[config.mk]
export PLATFORM = ihp-sg13g2
export DESIGN_NAME = adc_scan_sequencer
export DESIGN_NICKNAME = d
export VERILOG_FILES = /design/src/rtl/adc_scan_sequencer.sv
export SDC_FILE = /design/constraint.sdc
export NUM_CORES = 1
export LEC_CHECK = 0
export BUFFER_PORTS_ARGS = -buffer_cell sg13g2_buf_4
export CORE_MARGIN = 20
export CORE_UTILIZATION = 26
export DETAILED_ROUTE_END_ITERATION = 10
export GPL_TIMING_DRIVEN = 0
export PLACE_DENSITY = 0.46
export SETUP_SLACK_MARGIN = 0.05
export SYNTH_ARGS = -nofsm -noshare
export SYNTH_HDL_FRONTEND = slang
export SYNTH_SLANG_ARGS = --single-unit
[constraint.sdc]
create_clock -name clk -period 2.3 [get_ports clk]
set_clock_uncertainty 0.05 [all_clocks]
set_input_delay 0.69 -clock clk [delete_from_list [all_inputs] [get_ports clk]]
set_output_delay 0.69 -clock clk [all_outputs]
set_load 0.02 [all_outputs]
[src/rtl/adc_scan_sequencer.sv]
// ADC scan sequencer: walks the channels selected in chanMask from lowest
// to highest, requests one conversion per channel from the ADC reader and
// reports each result with a clamped millivolt code. Supports single scans
// on a start pulse and continuous scanning separated by SCAN_GAP idle cycles.
module adc_scan_sequencer #(
  parameter logic [31:0] SCAN_GAP = 32'd1000000,
  parameter logic [31:0] TIMEOUT  = 32'd2000000
) (
  input  logic        clk,
  input  logic        reset,
  input  logic [3:0]  chanMask,
  input  logic        start,
  input  logic        continuous,
  output logic [1:0]  adcChannel,
  output logic        adcEnable,
  input  logic [15:0] adcOutputData,
  input  logic        adcDataReady,
  output logic        resultValid,
  output logic [1:0]  resultChannel,
  output logic [15:0] resultRaw,
  output logic [11:0] resultVoltage,
  output logic        busy,
  output logic        timeoutErr,
  output logic [7:0]  scanCount
);

  typedef enum logic [2:0] {
    IDLE,
    TRIGGER,
    WAIT_START,
    WAIT_READY,
    STORE,
    GAP
  } state_t;

  state_t      state;
  logic [3:0]  scanMask;
  logic [1:0]  curChan;
  logic [15:0] capRaw;
  logic [31:0] toCnt;
  logic [31:0] gapCnt;

  logic        hasNext;
  logic [1:0]  nextChan;
  logic [1:0]  firstChan;
  logic        firstFound;
  logic        toExpire;
  logic        gapExpire;
  state_t      advState;

  assign busy = (state != IDLE);

  // Channel selection: lowest set bit of the live mask for a new scan, and
  // the next higher set bit of the latched mask for continuing a scan.
  always_comb begin
    hasNext    = 1'b0;
    nextChan   = curChan;
    firstChan  = '0;
    firstFound = 1'b0;
    for (int unsigned i = 0; i < 4; i++) begin
      if (!hasNext && (i > 32'(curChan)) && scanMask[i]) begin
        hasNext  = 1'b1;
        nextChan = 2'(i);
      end
      if (!firstFound && chanMask[i]) begin
        firstFound = 1'b1;
        firstChan  = 2'(i);
      end
    end
  end

  // Where the FSM goes once a channel is finished (stored or timed out).
  always_comb begin
    advState = IDLE;
    if (hasNext)
      advState = TRIGGER;
    else if (continuous)
      advState = GAP;
    toExpire  = ((toCnt + 32'd1) >= TIMEOUT);
    gapExpire = ((gapCnt + 32'd1) >= SCAN_GAP);
  end

  // Main sequencer FSM with registered ADC handshake and result outputs.
  always_ff @(posedge clk) begin
    if (reset) begin
      state         <= IDLE;
      scanMask      <= '0;
      curChan       <= '0;
      capRaw        <= '0;
      toCnt         <= '0;
      gapCnt        <= '0;
      adcChannel    <= '0;
      adcEnable     <= 1'b0;
      resultValid   <= 1'b0;
      resultChannel <= '0;
      resultRaw     <= '0;
      resultVoltage <= '0;
      timeoutErr    <= 1'b0;
      scanCount     <= '0;
    end else begin
      resultValid <= 1'b0;
      case (state)
        IDLE: begin
          if ((start || continuous) && (chanMask != '0)) begin
            scanMask <= chanMask;
            curChan  <= firstChan;
            state    <= TRIGGER;
          end
        end

        TRIGGER: begin
          adcChannel <= curChan;
          adcEnable  <= 1'b1;
          toCnt      <= '0;
          state      <= WAIT_START;
        end

        WAIT_START: begin
          if (toExpire) begin
            // Timeout skips STORE entirely and advances as a finished channel.
            adcEnable  <= 1'b0;
            timeoutErr <= 1'b1;
            toCnt      <= '0;
            gapCnt     <= '0;
            curChan    <= nextChan;
            state      <= advState;
            if (!hasNext)
              scanCount <= scanCount + 8'd1;
          end else begin
            toCnt <= toCnt + 32'd1;
            if (!adcDataReady)
              state <= WAIT_READY;
          end
        end

        WAIT_READY: begin
          if (toExpire) begin
            adcEnable  <= 1'b0;
            timeoutErr <= 1'b1;
            toCnt      <= '0;
            gapCnt     <= '0;
            curChan    <= nextChan;
            state      <= advState;
            if (!hasNext)
              scanCount <= scanCount + 8'd1;
          end else begin
            toCnt <= toCnt + 32'd1;
            if (adcDataReady) begin
              capRaw    <= adcOutputData;
              adcEnable <= 1'b0;
              state     <= STORE;
            end
          end
        end

        STORE: begin
          resultValid   <= 1'b1;
          resultChannel <= curChan;
          resultRaw     <= capRaw;
          resultVoltage <= capRaw[15] ? 12'd0 : capRaw[14:3];
          gapCnt        <= '0;
          curChan       <= nextChan;
          state         <= advState;
          if (!hasNext)
            scanCount <= scanCount + 8'd1;
        end

        GAP: begin
          if (gapExpire) begin
            gapCnt <= '0;
            if (continuous && (chanMask != '0)) begin
              scanMask <= chanMask;
              curChan  <= firstChan;
              state    <= TRIGGER;
            end else begin
              state <= IDLE;
            end
          end else begin
            gapCnt <= gapCnt + 32'd1;
          end
        end

        default: state <= IDLE;
      endcase
    end
  end

endmodule

[ihp-sg13g2_excerpts/config.mk]
# From ihp-sg13g2/config.mk (excerpt)
# The design's config.mk overrides what is set with ?=.
export DONT_USE_CELLS += \
sg13g2_lgcp_1 \
sg13g2_sighold \
sg13g2_slgcp_1 \
sg13g2_dfrbp_2
export CORE_MARGIN ?= 17.5
export PLACE_DENSITY ?= 0.65
export MIN_ROUTING_LAYER    ?= Metal2
export MAX_ROUTING_LAYER    ?= Metal5
[ihp-sg13g2_excerpts/tech.lef]
# From ihp-sg13g2/lef/sg13g2_tech.lef (excerpt)
LAYER Metal2
  TYPE ROUTING ;
  DIRECTION VERTICAL ;
  PITCH 0.48 ;
  WIDTH 0.20 ;
END Metal2
LAYER Metal3
  TYPE ROUTING ;
  DIRECTION HORIZONTAL ;
  PITCH 0.42 ;
  WIDTH 0.20 ;
END Metal3
LAYER Metal4
  TYPE ROUTING ;
  DIRECTION VERTICAL ;
  PITCH 0.48 ;
  WIDTH 0.20 ;
END Metal4
LAYER Metal5
  TYPE ROUTING ;
  DIRECTION HORIZONTAL ;
  PITCH 0.42 ;
  WIDTH 0.20 ;
END Metal5
# From ihp-sg13g2/lef/sg13g2_stdcell.lef (excerpt)
SITE CoreSite
  CLASS CORE ;
  SIZE 0.48 BY 3.78 ;
END CoreSite
[ihp-sg13g2_excerpts/setRC.tcl]
# From ihp-sg13g2/setRC.tcl (excerpt)
# Resistance in kohm and capacitance in pF, per um of wire. Final timing uses extracted values instead.
set_layer_rc -layer Metal2 -resistance 2.53519E-03 -capacitance 1.69121E-04
set_layer_rc -layer Metal3 -resistance 1.54329E-03 -capacitance 1.82832E-04
set_layer_rc -layer Metal4 -resistance 6.31424E-04 -capacitance 1.66454E-04
set_layer_rc -layer Metal5 -resistance 6.84051E-04 -capacitance 8.57431E-05
set_wire_rc -signal -resistance 2.07259E-03 -capacitance 1.73072E-04
set_wire_rc -clock -resistance 2.48603E-03 -capacitance 1.44812E-04
[ihp-sg13g2_excerpts/cells.lib]
/* Excerpt of the cell library that the flow read, with its values unchanged. It holds, for a
   selection of cell families, the type with the most instances after synthesis of run 1. It also
   covers part of the worst setup path after synthesis of run 1. Some of that path's arcs have their
   delay table, in full. Where several tables fit an arc's edges, the slowest sets its delay; tables
   that set no delay on this path are left out. Other cells, attributes and tables are omitted. */
/* ihp-sg13g2/lib/sg13g2_stdcell_typ_1p20V_25C.lib */
library (sg13g2_stdcell_typ_1p20V_25C) {
  delay_model : table_lookup;
  capacitive_load_unit (1,pf);
  leakage_power_unit : "1pW";
  time_unit : "1ns";
  voltage_unit : "1V";
  input_threshold_pct_fall : 50;
  input_threshold_pct_rise : 50;
  nom_temperature : 25;
  nom_voltage : 1.2;
  output_threshold_pct_fall : 50;
  output_threshold_pct_rise : 50;
  slew_lower_threshold_pct_fall : 20;
  slew_lower_threshold_pct_rise : 20;
  slew_upper_threshold_pct_fall : 80;
  slew_upper_threshold_pct_rise : 80;
  operating_conditions (sg13g2_stdcell_typ_1p20V_25C) {
    process : 1;
    temperature : 25;
    voltage : 1.2;
  }
  lu_table_template (TIMING_DELAY_7x7ds1) {
    variable_1 : input_net_transition;
    variable_2 : total_output_net_capacitance;
  }
  cell (sg13g2_a21oi_1) {
    area : 9.072;
    cell_leakage_power : 114.477;
    pin (Y) {
      direction : "output";
      function : "!((A1*A2)+B1)";
    }
    pin (A1) {
      direction : "input";
      capacitance : 0.00301392;
      rise_capacitance : 0.00298592;
      fall_capacitance : 0.00304192;
    }
    pin (A2) {
      direction : "input";
      capacitance : 0.00304949;
      rise_capacitance : 0.00309582;
      fall_capacitance : 0.00300316;
    }
    pin (B1) {
      direction : "input";
      capacitance : 0.00287829;
      rise_capacitance : 0.0029488;
      fall_capacitance : 0.00280779;
    }
  }
  cell (sg13g2_dfrbpq_1) {
    area : 48.9888;
    cell_leakage_power : 510.516;
    pin (Q) {
      direction : "output";
      function : "IQ";
    }
    pin (CLK) {
      direction : "input";
      capacitance : 0.00276968;
      rise_capacitance : 0.00296935;
      fall_capacitance : 0.00253673;
    }
    pin (D) {
      direction : "input";
      capacitance : 0.00141962;
      rise_capacitance : 0.00140953;
      fall_capacitance : 0.00142972;
    }
    pin (RESET_B) {
      direction : "input";
      capacitance : 0.00508666;
      rise_capacitance : 0.00509659;
      fall_capacitance : 0.00507838;
    }
    ff (IQ,IQN) {
      clear : "RESET_B'";
      clocked_on : "CLK";
      next_state : "D";
    }
  }
  cell (sg13g2_mux2_1) {
    area : 18.144;
    pin (X) {
      direction : "output";
      function : "(!S*A0)+(S*A1)";
      timing () {
        related_pin : "S";
        timing_sense : negative_unate;
        timing_type : combinational;
        when : "(A0 * !A1)";
        cell_rise (TIMING_DELAY_7x7ds1) {
          index_1 ("0.0186, 0.0966, 0.174, 0.3294, 0.6408, 1.263, 2.5074");
          index_2 ("0.001, 0.0234, 0.039, 0.0648, 0.108, 0.18, 0.3");
          values ( \
            "0.115562, 0.184804, 0.228487, 0.300162, 0.420002, 0.619189, 0.950864", \
            "0.148863, 0.218209, 0.261906, 0.333675, 0.453421, 0.652689, 0.984593", \
            "0.169573, 0.238893, 0.282511, 0.354227, 0.473924, 0.673092, 1.00505", \
            "0.198968, 0.268352, 0.312032, 0.383808, 0.503451, 0.702602, 1.03451", \
            "0.239616, 0.309238, 0.352924, 0.424786, 0.544443, 0.743686, 1.07545", \
            "0.291374, 0.361519, 0.405289, 0.477068, 0.596893, 0.796155, 1.12786", \
            "0.354329, 0.426147, 0.46997, 0.541779, 0.661602, 0.861093, 1.19323" \
          );
        }
      }
    }
    pin (A0) {
      direction : "input";
      capacitance : 0.00278055;
      rise_capacitance : 0.00282301;
      fall_capacitance : 0.00273808;
    }
    pin (A1) {
      direction : "input";
      capacitance : 0.00288461;
      rise_capacitance : 0.0029269;
      fall_capacitance : 0.00284232;
    }
    pin (S) {
      direction : "input";
      capacitance : 0.00505031;
      rise_capacitance : 0.00509659;
      fall_capacitance : 0.00500403;
    }
  }
  cell (sg13g2_nand2_1) {
    area : 7.2576;
    cell_leakage_power : 81.2456;
    pin (Y) {
      direction : "output";
      function : "!(A*B)";
    }
    pin (A) {
      direction : "input";
      capacitance : 0.00288593;
      rise_capacitance : 0.00292764;
      fall_capacitance : 0.00284422;
    }
    pin (B) {
      direction : "input";
      capacitance : 0.00297812;
      rise_capacitance : 0.00309603;
      fall_capacitance : 0.0028602;
    }
  }
  cell (sg13g2_nor2_1) {
    area : 7.2576;
    pin (Y) {
      direction : "output";
      function : "!(A+B)";
      timing () {
        related_pin : "A";
        timing_sense : negative_unate;
        timing_type : combinational;
        cell_fall (TIMING_DELAY_7x7ds1) {
          index_1 ("0.0186, 0.0966, 0.174, 0.3294, 0.6408, 1.263, 2.5074");
          index_2 ("0.001, 0.0234, 0.039, 0.0648, 0.108, 0.18, 0.3");
          values ( \
            "0.025147, 0.0766595, 0.111257, 0.168277, 0.263659, 0.422567, 0.687349", \
            "0.0514367, 0.123247, 0.160424, 0.218452, 0.313842, 0.472716, 0.7375", \
            "0.0665129, 0.158645, 0.202051, 0.265063, 0.362905, 0.521918, 0.786488", \
            "0.0866908, 0.21205, 0.267323, 0.343777, 0.45335, 0.618683, 0.883989", \
            "0.113926, 0.290583, 0.365769, 0.466, 0.602317, 0.793894, 1.07699", \
            "0.148626, 0.400171, 0.507214, 0.64446, 0.829718, 1.07396, 1.41199", \
            "0.191444, 0.541828, 0.697173, 0.897456, 1.15292, 1.49153, 1.93182" \
          );
        }
      }
    }
    pin (A) {
      direction : "input";
      capacitance : 0.00304068;
      rise_capacitance : 0.00301218;
      fall_capacitance : 0.00306918;
    }
    pin (B) {
      direction : "input";
      capacitance : 0.00291906;
      rise_capacitance : 0.00299277;
      fall_capacitance : 0.00284534;
    }
  }
}
; ---- The excerpt's cells in the synthesized netlist of run 1
[synth_cells_by_type]
columns = lib_cell, count, total_area_um2
row1 = dfrbpq_1, 108, 5290.8
row2 = nand2_1, 101, 733.0
row3 = a21oi_1, 95, 861.8
row4 = nor2_1, 44, 319.3
row5 = mux2_1, 11, 199.6
row6 = types not in the excerpt (29), 330, 3236.8
row7 = total, 689, 10641.3

; ---- Cell delays on the worst setup path before layout of run 1
; Ideal clock, no wire load.
[synth_path_start]
path_type = input to register
input_arrival_ns = 0.6900
[synth_arcs]
columns = lib_cell, arc, edges, in_slew_ns, load_cap_pF, cell_delay_ns
row1 = nor4_1, A -> Y, fall -> rise, 0.0000, 0.0090, 0.2047
row2 = nor2_1, A -> Y, rise -> fall, 0.2090, 0.0029, 0.0795
row3 = a22oi_1, B1 -> Y, fall -> rise, 0.0532, 0.0032, 0.0835
row4 = a22oi_1, A2 -> Y, rise -> fall, 0.0714, 0.0100, 0.1090
row5 = mux2_1, S -> X, fall -> rise, 0.0891, 0.0014, 0.1469
[synth_capture]
arrival_time_ns = 1.3136
t_required_ns = 2.1320
path_slack_ns = 0.8184

==> flow_metrics.env, run 1 <==
export IMPL_synth_cell_type_count=34
export IMPL_synth_yosys_seq_area_share_pct=49.7
export IMPL_wl_mm=25.6
export IMPL_syn_to_final_growth_pct=26.6
export IMPL_dp_cells=902
export IMPL_drive_gt1_share_pct=11.4
export IMPL_grt_max_degree=17
export IMPL_gr_usage_all_layers_pct=5.90
export IMPL_syn_area_um2=10600
export IMPL_drt_iter0_markers=211
export IMPL_cp_max_fo=8
export IMPL_htreeDepth=4
export IMPL_metal2_length_mm=13.5
export IMPL_critPathLaunchType="register"
export IMPL_wl_per_cell_um=27.6
export IMPL_numClockSinks=108
export IMPL_max_clock_freq_ghz=0.495
export IMPL_die_h_um=242
export IMPL_vias=5316
export IMPL_ios=69
export IMPL_maxCapViolCount=0
export IMPL_synth_cells=689
export IMPL_leakagePower_nw=1690
export IMPL_cts_tree="done"
export IMPL_fin_cells=925
export IMPL_vias_per_cell=5.75
export IMPL_internal_power_w=0.00388
export IMPL_grt_pass1_wl_mm=39.1
export IMPL_fin_crit_sh_pct=87.9
export IMPL_vdd_drop_max_mv=8.58
export IMPL_utilization_pct=33.9
export IMPL_crit_type="reg2reg"
export IMPL_p_seq_share_pct=54.8
export IMPL_p_comb_share_pct=12.0
export IMPL_cp_end_kind="register"
export IMPL_fin_hold_ws_ns=0.240
export IMPL_yosysWarnings=1
export IMPL_overflow=0
export IMPL_finalWeightedCongestion=0.456
export IMPL_max_slew_worst_pin_slew_ns=0.365
export IMPL_avgSynthCellArea_um2=15.4
export IMPL_cts_buffer_depth=2
export IMPL_drc=0
export IMPL_wl_metal4_um=385
export IMPL_ys_seq_elements=108
export IMPL_slew_limit_headroom_pct=85.4
export IMPL_switchingPower_w=0.000955
export IMPL_cp_arrival_ns=2.14
export IMPL_die_w_um=242
export IMPL_start_util_pct=26.8
export IMPL_cts_root_buffer="buf_8"
export IMPL_ant_nets=0
export IMPL_clock_latency_ns=0.30
export IMPL_swShare_pct=19.7
export IMPL_synthTopCellsByArea="dfrbpq_1 50%, a21oi_1 8.1%, nand2_1 6.9%"
export IMPL_final_nets=948
export IMPL_drv_fanout=1
export IMPL_hold_viol_final=0
export IMPL_antenna_found_initial=0
export IMPL_setup_tns_final_ns=0
export IMPL_setup_violations=0
export IMPL_first_pass_iters=4
export IMPL_die_area_um2=58700
export IMPL_rows=52
export IMPL_hp_class="reg2reg"
export IMPL_grt_pass1_vias=5528
export IMPL_antenna_cells=0
export IMPL_crit_required_ns=2.42
export IMPL_rr_worst_depth=13
export IMPL_synth_flop_cell="dfrbpq_1"
export IMPL_status="finished with violations"
export IMPL_power_density_nw_per_um2=359
export IMPL_fin_crit_ns=2.02
export IMPL_dr_wl_metal3_mm=11.6
export IMPL_synth_common_cells="108 x dfrbpq_1, 101 x nand2_1, 95 x a21oi_1"
export IMPL_port_buffers=67
export IMPL_taps=0
export IMPL_drv_slew=0
export IMPL_p_clk_share_pct=33.2
export IMPL_rsz0062_at_grt="no"
export IMPL_violations="fanout limit"
export IMPL_hpwl_mm=20.3
export IMPL_path_clk_slew_ns=0.03
export IMPL_synth_top_area_share_pct=49.7
export IMPL_whs_path_depth=2
export IMPL_synth_largest_area_cell="dfrbpq_1"
export IMPL_numCtsBuffers=17
export IMPL_synth_most_common_cell="dfrbpq_1"
export IMPL_holdBufCountCts=0
export IMPL_coreArea_um2=39700
timing repair:
| action | in CTS | in global routing |
|---|---|---|
| gates resized for setup | 0 | 2 |
| setup buffers | 0 | 2 |
| setup endpoints to repair | 0 | 16 |
logic make-up (layout without fill, tap and decap cells):
logic type | count (synthesis) | count (layout) | share of synthesized area, %
other | 1 | 108 | 0.0682
AND/OR/NAND/NOR | 323 | 323 | 27.2
XOR/XNOR | 7 | 7 | 0.955
AO/OA/AOI/OAI | 152 | 152 | 14.2
multiplexers | 11 | 11 | 1.88
flip-flops | 108 | 108 | 49.7
buffers and inverters | 87 | 216 | 6.00
power groups by stage:
stage / Clock, W / Sequential [W] / Combinational (W)
after CTS: 0.00165 / 0.00265 / 0.000586
after global routing: 0.00171 / 0.00266 / 0.000657
after global placement: 0 / 0.00268 / 0.000549
after floorplan: 0 / 0.00267 / 0.000359
after detailed placement: 0 / 0.00268 / 0.000584
final: 0.00161 / 0.00265 / 0.000582
layout by cell type (no fill, tap or decap):
| cell | count |
|---|---|
| dfrbpq_1 | 108 |
| tiehi | 108 |
| nand2_1 | 101 |
| a21oi_1 | 95 |
| buf_1 | 77 |
| buf_4 | 71 |
| nor2_1 | 44 |
| inv_1 | 38 |
| nor3_1 | 35 |
| o21ai_1 | 30 |
| nand2b_1 | 28 |
| nand3_1 | 21 |
| a221oi_1 | 18 |
| nand3b_1 | 18 |
| nand4_1 | 17 |
| buf_16 | 16 |
| nor2b_1 | 12 |
| buf_2 | 11 |
| or3_1 | 11 |
| mux2_1 | 11 |
| and2_1 | 8 |
| or2_1 | 7 |
| nor4_1 | 6 |
| a21o_1 | 5 |
| xor2_1 | 5 |
| and4_1 | 4 |
| or4_1 | 4 |
| a22oi_1 | 3 |
| and3_1 | 3 |
| nor4_2 | 2 |
| nor3_2 | 2 |
| xnor2_1 | 2 |
| buf_8 | 2 |
| dlygate4sd1_1 | 1 |
| a21oi_2 | 1 |
worst max-delay path, stage by stage (launching register included):
cell      delay [ns]
dfrbpq_1        0.18
buf_2           0.08
buf_1           0.15
nor2_1          0.12
nand2_1         0.08
buf_1           0.12
buf_1           0.17
nor2_1          0.09
buf_2           0.10
buf_1           0.19
buf_2           0.16
buf_1           0.19
nand3b_1        0.12
a21oi_1         0.10
state kept, by name, summed over array words and instances, names as in the netlist:
name,count
capRaw,16
timeoutErr,1
toCnt,21
adcChannel,2
resultVoltage,12
scanCount,8
adcEnable,1
gapCnt,20
state,3
curChan,2
scanMask,3
resultChannel,2
resultValid,1
resultRaw,16
area by class of cell:
| class | instances | area, um^2 |
|---|---|---|
| fillers | 2641 | 26200 |
| flip-flops and latches | 108 | 5290 |
| multi-input cells | 493 | 4720 |
| repair buffers | 108 | 1270 |
| tie cells | 108 | 784 |
| clock buffers | 17 | 749 |
| plain buffers | 53 | 454 |
| inverters | 34 | 185 |
| clock inverters | 4 | 21.8 |
path summary, 6_finish.rpt:
check	start	slack, ns	endpoint
setup / recovery	state[2]	0.28	toCnt[14]
hold / removal	capRaw[0]	0.24	resultRaw[0]
setup reg to reg	state[2]	0.28	toCnt[14]
hold reg to reg	capRaw[0]	0.24	resultRaw[0]
routing by layer:
metal | share of wire (%) | GRT usage (%) | vias to the layer above
Metal1 | - | - | 2830
Metal2 | 53 | 14.5 | 2418
Metal3 | 45 | 9.62 | 68
Metal4 | 1.5 | 0 | 0
Metal5 | 0 | 0 | -
metrics by stage:
step	area [um^2]	setup slack [ns]	total power, W
CTS	13400	0.143	0.00489
finish	13500	0.279	0.00484
floorplan	11400	0.818	0.00303
global placement	12400	0.483	0.00323
detailed placement	12700	0.0775	0.00326
global route	13500	0.0766	0.00503
Note: power is estimated with default switching activity, not from simulation.
==> run 2: changes to the inputs <==
--- a/config.mk
+++ b/config.mk
@@ -11,6 +11,7 @@
 export DETAILED_ROUTE_END_ITERATION = 10
 export GPL_TIMING_DRIVEN = 0
 export PLACE_DENSITY = 0.46
+export REMOVE_ABC_BUFFERS = 1
 export SETUP_SLACK_MARGIN = 0.05
 export SYNTH_ARGS = -nofsm -noshare
 export SYNTH_HDL_FRONTEND = slang
==> flow_metrics.env, run 2 (synthesized netlist as in run 1, its figures left out) <==
export IMPL_status="finished with violations"
export IMPL_violations="fanout limit"
export IMPL_fin_ws_ns=0.344
export IMPL_cp_end_kind="register"
export IMPL_setup_violations=0
export IMPL_holdBufCountCts=0
export IMPL_wl_mm=22.0
export IMPL_first_pass_iters=4
export IMPL_hpwl_mm=17.1
export IMPL_die_w_um=242
export IMPL_path_clk_slew_ns=0.03
export IMPL_cts_buffer_depth=2
export IMPL_clock_latency_ns=0.30
export IMPL_overflow=0
export IMPL_maxCapViolCount=0
export IMPL_taps=0
export IMPL_power_density_nw_per_um2=362
export IMPL_r2r_start="toCnt[11]"
export IMPL_vdd_drop_max_mv=7.07
export IMPL_crit_required_ns=2.40
export IMPL_drv_slew=0
export IMPL_drive_gt1_share_pct=10.3
export IMPL_antenna_cells=0
export IMPL_place_ws_ns=-0.237
export IMPL_die_area_um2=58700
export IMPL_utilization_pct=33.2
export IMPL_register_area_um2=5290
export IMPL_coreArea_um2=39700
export IMPL_worstPathCellList="nor4_1 > and2_1 > a221oi_1 > buf_2 > buf_2 > o21ai_1 > buf_2 > nand2_1 > buf_1 > a221oi_1"
export IMPL_crit_start="toCnt[11]"
export IMPL_grt_pass1_vias=5416
export IMPL_rsz0062_at_grt="no"
export IMPL_fin_crit_ns=1.96
export IMPL_ios=69
export IMPL_antenna_found_initial=0
export IMPL_dpl_instance_area_um2=12400
export IMPL_crit_top_cell="buf_2"
export IMPL_port_buffers=68
export IMPL_cp_arrival_ns=2.06
export IMPL_setup_tns_final_ns=0
export IMPL_vias_per_cell=5.71
export IMPL_final_nets=920
export IMPL_cts_tree="done"
export IMPL_cts_root_buffer="buf_8"
export IMPL_drt_iter0_markers=212
export IMPL_fillers=2660
export IMPL_hp_class="reg2reg"
export IMPL_drv_fanout=1
export IMPL_min_delay_start="resultVoltage[5]"
export IMPL_largest_reg_flops=21
export IMPL_grt_max_degree=17
export IMPL_max_slew_worst_pin_slew_ns=0.390
export IMPL_critPathLaunchType="register"
export IMPL_top_regs="toCnt: 21 flops, gapCnt: 20 flops"
export IMPL_start_util_pct=26.8
export IMPL_gr_usage_all_layers_pct=5.14
export IMPL_grt_pass1_wl_mm=35.1
export IMPL_finalWeightedCongestion=0.453
export IMPL_largest_register="toCnt"
export IMPL_fin_cells=897
export IMPL_max_clock_freq_ghz=0.511
export IMPL_vias=5118
export IMPL_wl_per_cell_um=24.5
export IMPL_multi_input_comb_area_um2=4700
export IMPL_numCtsBuffers=17
export IMPL_rows=52
export IMPL_syn_to_final_growth_pct=24.0
export IMPL_fin_area_um2=13200
export IMPL_cp_max_fo=8
export IMPL_crit_type="reg2reg"
export IMPL_hold_viol_final=0
export IMPL_leakagePower_nw=1700
export IMPL_dp_cells=872
export IMPL_htreeDepth=4
export IMPL_cpPeakStageDelay_ns=0.23
export IMPL_fin_crit_sh_pct=85.1
export IMPL_ant_nets=0
export IMPL_die_h_um=242
export IMPL_drc=0
export IMPL_slew_limit_headroom_pct=84.5
export IMPL_crit_path_top_delay_cell="nor4_1"
export IMPL_layout_common_cells="108 x dfrbpq_1, 108 x tiehi, 101 x nand2_1"
export IMPL_numClockSinks=108
==> run 2: path summary, 6_finish.rpt <==
path | to | slack, ns | depth (start not counted)
worst min register to register | resultVoltage[5] | 0.24 | 2
worst max-delay path | gapCnt[11] | 0.34 | 10
worst max register to register | gapCnt[11] | 0.34 | 10
worst min-delay path | resultVoltage[5] | 0.24 | 2
==> run 2: area by class of cell <==
type / count / share of cell area (%)
Inverter: 34 / 1.40
Tie cell: 108 / 5.94
Sequential cell: 108 / 40.1
Multi-Input combinational cell: 493 / 35.6
Clock buffer: 17 / 5.68
Timing Repair Buffer: 133 / 11.1
Clock inverter: 4 / 0.165
==> run 2: through the flow <==
step	power [W]	hold WS (ns)
2_1_floorplan	0.00298	0.217
3_3_place_gp	0.00317	0.233
3_5_place_dp	0.00321	0.236
4_1_cts	0.00484	0.241
5_1_grt	0.00497	0.257
6_report	0.00478	0.243
==> run 2: critical path: cells and delay by family (launching register included) <==
| kind | cells | cell delay, ns |
|---|---|---|
| AOI/OAI and AO/OA | 3 | 0.42 |
| buffers and inverters | 4 | 0.68 |
| DFF | 1 | 0.21 |
| and+or+nand+nor | 3 | 0.45 |
==> run 2: what timing repair did <==
item | in CTS | in global routing
setup buffers | 3 | 1
pin swaps | 3 | 1
resized for setup | 0 | 3
endpoints found under the setup margin | 24 | 18
==> run 2: power breakdown <==
part	switching [W]	internal (W)	total (W)
Clock	0.000556	0.00105	0.00160
Combinational	0.000324	0.000193	0.000517
Sequential	0.0000360	0.00262	0.00266
Total	0.000917	0.00386	0.00478
==> run 2: routing by layer <==
layer | GRT usage, % | up-vias | wire (um)
Metal3 | 8.64 | 49 | 10200
Metal2 | 12.2 | 2295 | 11400
Metal1 | - | 2774 | -
Metal4 | 0.156 | 0 | 351
Metal5 | 0 | - | 0
==> run 3: changes to the inputs <==
--- a/config.mk
+++ b/config.mk
@@ -10,7 +10,7 @@
 export CORE_UTILIZATION = 26
 export DETAILED_ROUTE_END_ITERATION = 10
 export GPL_TIMING_DRIVEN = 0
-export PLACE_DENSITY = 0.46
+export PLACE_DENSITY_LB_ADDON = 0.3
 export REMOVE_ABC_BUFFERS = 1
 export SETUP_SLACK_MARGIN = 0.05
 export SYNTH_ARGS = -nofsm -noshare
==> constraint.sdc (replaced) <==
create_clock -name clk -period 1.75 [get_ports clk]
set_clock_uncertainty 0.05 [all_clocks]
set_input_delay 0.525 -clock clk [delete_from_list [all_inputs] [get_ports clk]]
set_output_delay 0.525 -clock clk [all_outputs]
set_load 0.02 [all_outputs]
==> flow_metrics.env, run 3 (synthesized netlist as in run 1, its figures left out) <==
export IMPL_status="finished with violations"
export IMPL_violations="fanout limit"
export IMPL_metal2_length_mm=11.6
export IMPL_maxCapViolCount=0
export IMPL_switchingPower_w=0.00121
export IMPL_layout_common_cells="108 x tiehi, 98 x nand2_1, 97 x dfrbpq_1"
export IMPL_mostFrequentLayoutCell="tiehi"
export IMPL_gr_usage_all_layers_pct=5.00
export IMPL_slew_limit_headroom_pct=86.0
export IMPL_crit_required_ns=1.86
export IMPL_cts_root_buffer="buf_8"
export IMPL_numClockSinks=108
export IMPL_swShare_pct=19.1
export IMPL_antenna_cells=0
export IMPL_critPathLaunchType="register"
export IMPL_p_comb_share_pct=11.8
export IMPL_vias=5209
export IMPL_hp_class="reg2reg"
export IMPL_clock_latency_ns=0.30
export IMPL_top_regs="toCnt: 21 flops, gapCnt: 20 flops"
export IMPL_setup_violations=0
export IMPL_largest_register="toCnt"
export IMPL_vdd_drop_max_mv=11.1
export IMPL_hpwl_mm=16.3
export IMPL_setup_tns_final_ns=0
export IMPL_coreArea_um2=39700
export IMPL_largest_reg_flops=21
export IMPL_vias_per_cell=5.69
export IMPL_fin_crit_ns=1.63
export IMPL_rows=52
export IMPL_power_density_nw_per_um2=463
export IMPL_port_buffers=68
export IMPL_wl_metal4_um=488
export IMPL_grt_pass1_wl_mm=34.4
export IMPL_numCtsBuffers=17
export IMPL_dpl_instance_area_um2=12400
export IMPL_max_slew_worst_pin_slew_ns=0.352
export IMPL_cp_end_kind="register"
export IMPL_die_h_um=242
export IMPL_internal_power_w=0.00513
export IMPL_wl_mm=21.5
export IMPL_wl_per_cell_um=23.5
export IMPL_drc=0
export IMPL_fin_crit_sh_pct=93.3
export IMPL_drive_gt1_share_pct=15.4
export IMPL_drt_iter0_markers=236
export IMPL_drv_slew=0
export IMPL_crit_type="reg2reg"
export IMPL_grt_pass1_vias=5380
export IMPL_taps=0
export IMPL_ant_nets=0
export IMPL_hold_viol_final=0
export IMPL_rsz0062_at_grt="yes"
export IMPL_busiest_layer="Metal2"
export IMPL_cp_max_fo=8
export IMPL_leakagePower_nw=1690
export IMPL_path_clk_slew_ns=0.03
export IMPL_cp_arrival_ns=1.75
export IMPL_htreeDepth=4
export IMPL_start_util_pct=26.8
export IMPL_drv_fanout=1
export IMPL_p_seq_share_pct=55.1
export IMPL_final_nets=939
export IMPL_overflow=0
export IMPL_die_area_um2=58700
export IMPL_syn_to_final_growth_pct=28.6
export IMPL_p_clk_share_pct=33.1
export IMPL_grt_max_degree=17
export IMPL_finalWeightedCongestion=0.453
export IMPL_max_clock_freq_ghz=0.613
export IMPL_fillers=2611
export IMPL_gr_usage_metal2_pct=12.4
export IMPL_antenna_found_initial=0
export IMPL_cts_buffer_depth=2
export IMPL_grt_util_metal3_pct=7.96
export IMPL_fin_area_um2=13700
export IMPL_die_w_um=242
export IMPL_dr_wl_metal3_mm=9.47
export IMPL_first_pass_iters=5
export IMPL_cts_tree="done"
export IMPL_ios=69
export IMPL_metal4_usage_pct=0.0744
==> run 3: cell types whose count changed in the layout (fill, tap and decap cells not counted), moves of 3 or more <==
cell / before / now
buf_1: 62 / 54
nand2_1: 101 / 98
nor4_2: 1 / 4
buf_4: 68 / 73
dfrbpq_2: 0 / 11
dfrbpq_1: 108 / 97
buf_8: 1 / 9
buf_2: 3 / 15
nor4_1: 7 / 4
nand2_2: 0 / 3
==> run 3: cell type report <==
class | instances | area [um^2] | area share, %
clock inverter | 4 | 21.8 | 0.159
tie | 108 | 784 | 5.73
clock buffer | 17 | 749 | 5.47
timing repair buffer | 152 | 1870 | 13.6
multi-input combinational | 493 | 4770 | 34.9
sequential | 108 | 5310 | 38.8
inverter | 34 | 185 | 1.35
==> run 3: routing by layer <==
metal,vias to the layer above,part of all wire (%)
Metal1,2811,-
Metal2,2324,54
Metal3,74,44
Metal4,0,2.3
Metal5,-,0
==> run 3: critical path, cell delays in order, from the launching register on <==
cell	delay (ns)
dfrbpq_2	0.21
nand4_1	0.15
or2_1	0.15
a221oi_1	0.18
buf_2	0.15
buf_8	0.09
o21ai_1	0.09
buf_4	0.10
buf_4	0.09
a21o_1	0.12
a221oi_1	0.11
==> run 3: what timing repair did <==
| item | CTS | global route |
|---|---|---|
| hold buffers | 0 | 0 |
| pin swaps | 9 | 20 |
| resized for setup | 33 | 38 |
| setup endpoints to repair | 87 | 71 |
| setup buffers | 12 | 15 |
==> run 3: power groups by stage <==
stage | Combinational (W) | Sequential, W | Clock, W
final | 0.000750 | 0.00349 | 0.00210
after global placement | 0.000618 | 0.00354 | 0
after detailed placement | 0.000684 | 0.00352 | 0
after floorplan | 0.000393 | 0.00353 | 0
after CTS | 0.000705 | 0.00349 | 0.00215
after global routing | 0.000835 | 0.00350 | 0.00224
==> run 3: final timing paths <==
kind / start / slack (ns) / end / depth (start not counted)
setup / recovery: toCnt[3] / 0.12 / gapCnt[19] / 10
hold / removal: curChan[1] / 0.24 / resultChannel[1] / 2
setup reg to reg: toCnt[3] / 0.12 / gapCnt[19] / 10
hold reg to reg: curChan[1] / 0.24 / resultChannel[1] / 2
==> run 3: per-stage QoR <==
stage | hold WS (ns) | util, % | setup WS (ns) | power [W] | cells
after CTS | 0.239 | 33.6 | 0.0427 | 0.00635 | 902
after floorplan | 0.217 | - | -0.435 | 0.00392 | 743
final | 0.241 | 34.5 | 0.118 | 0.00634 | 916
after detailed placement | 0.233 | 31.2 | -0.781 | 0.00421 | 870
after global routing | 0.264 | 34.5 | 0.0121 | 0.00658 | 916
after global placement | 0.230 | 30.1 | -1.47 | 0.00416 | 811
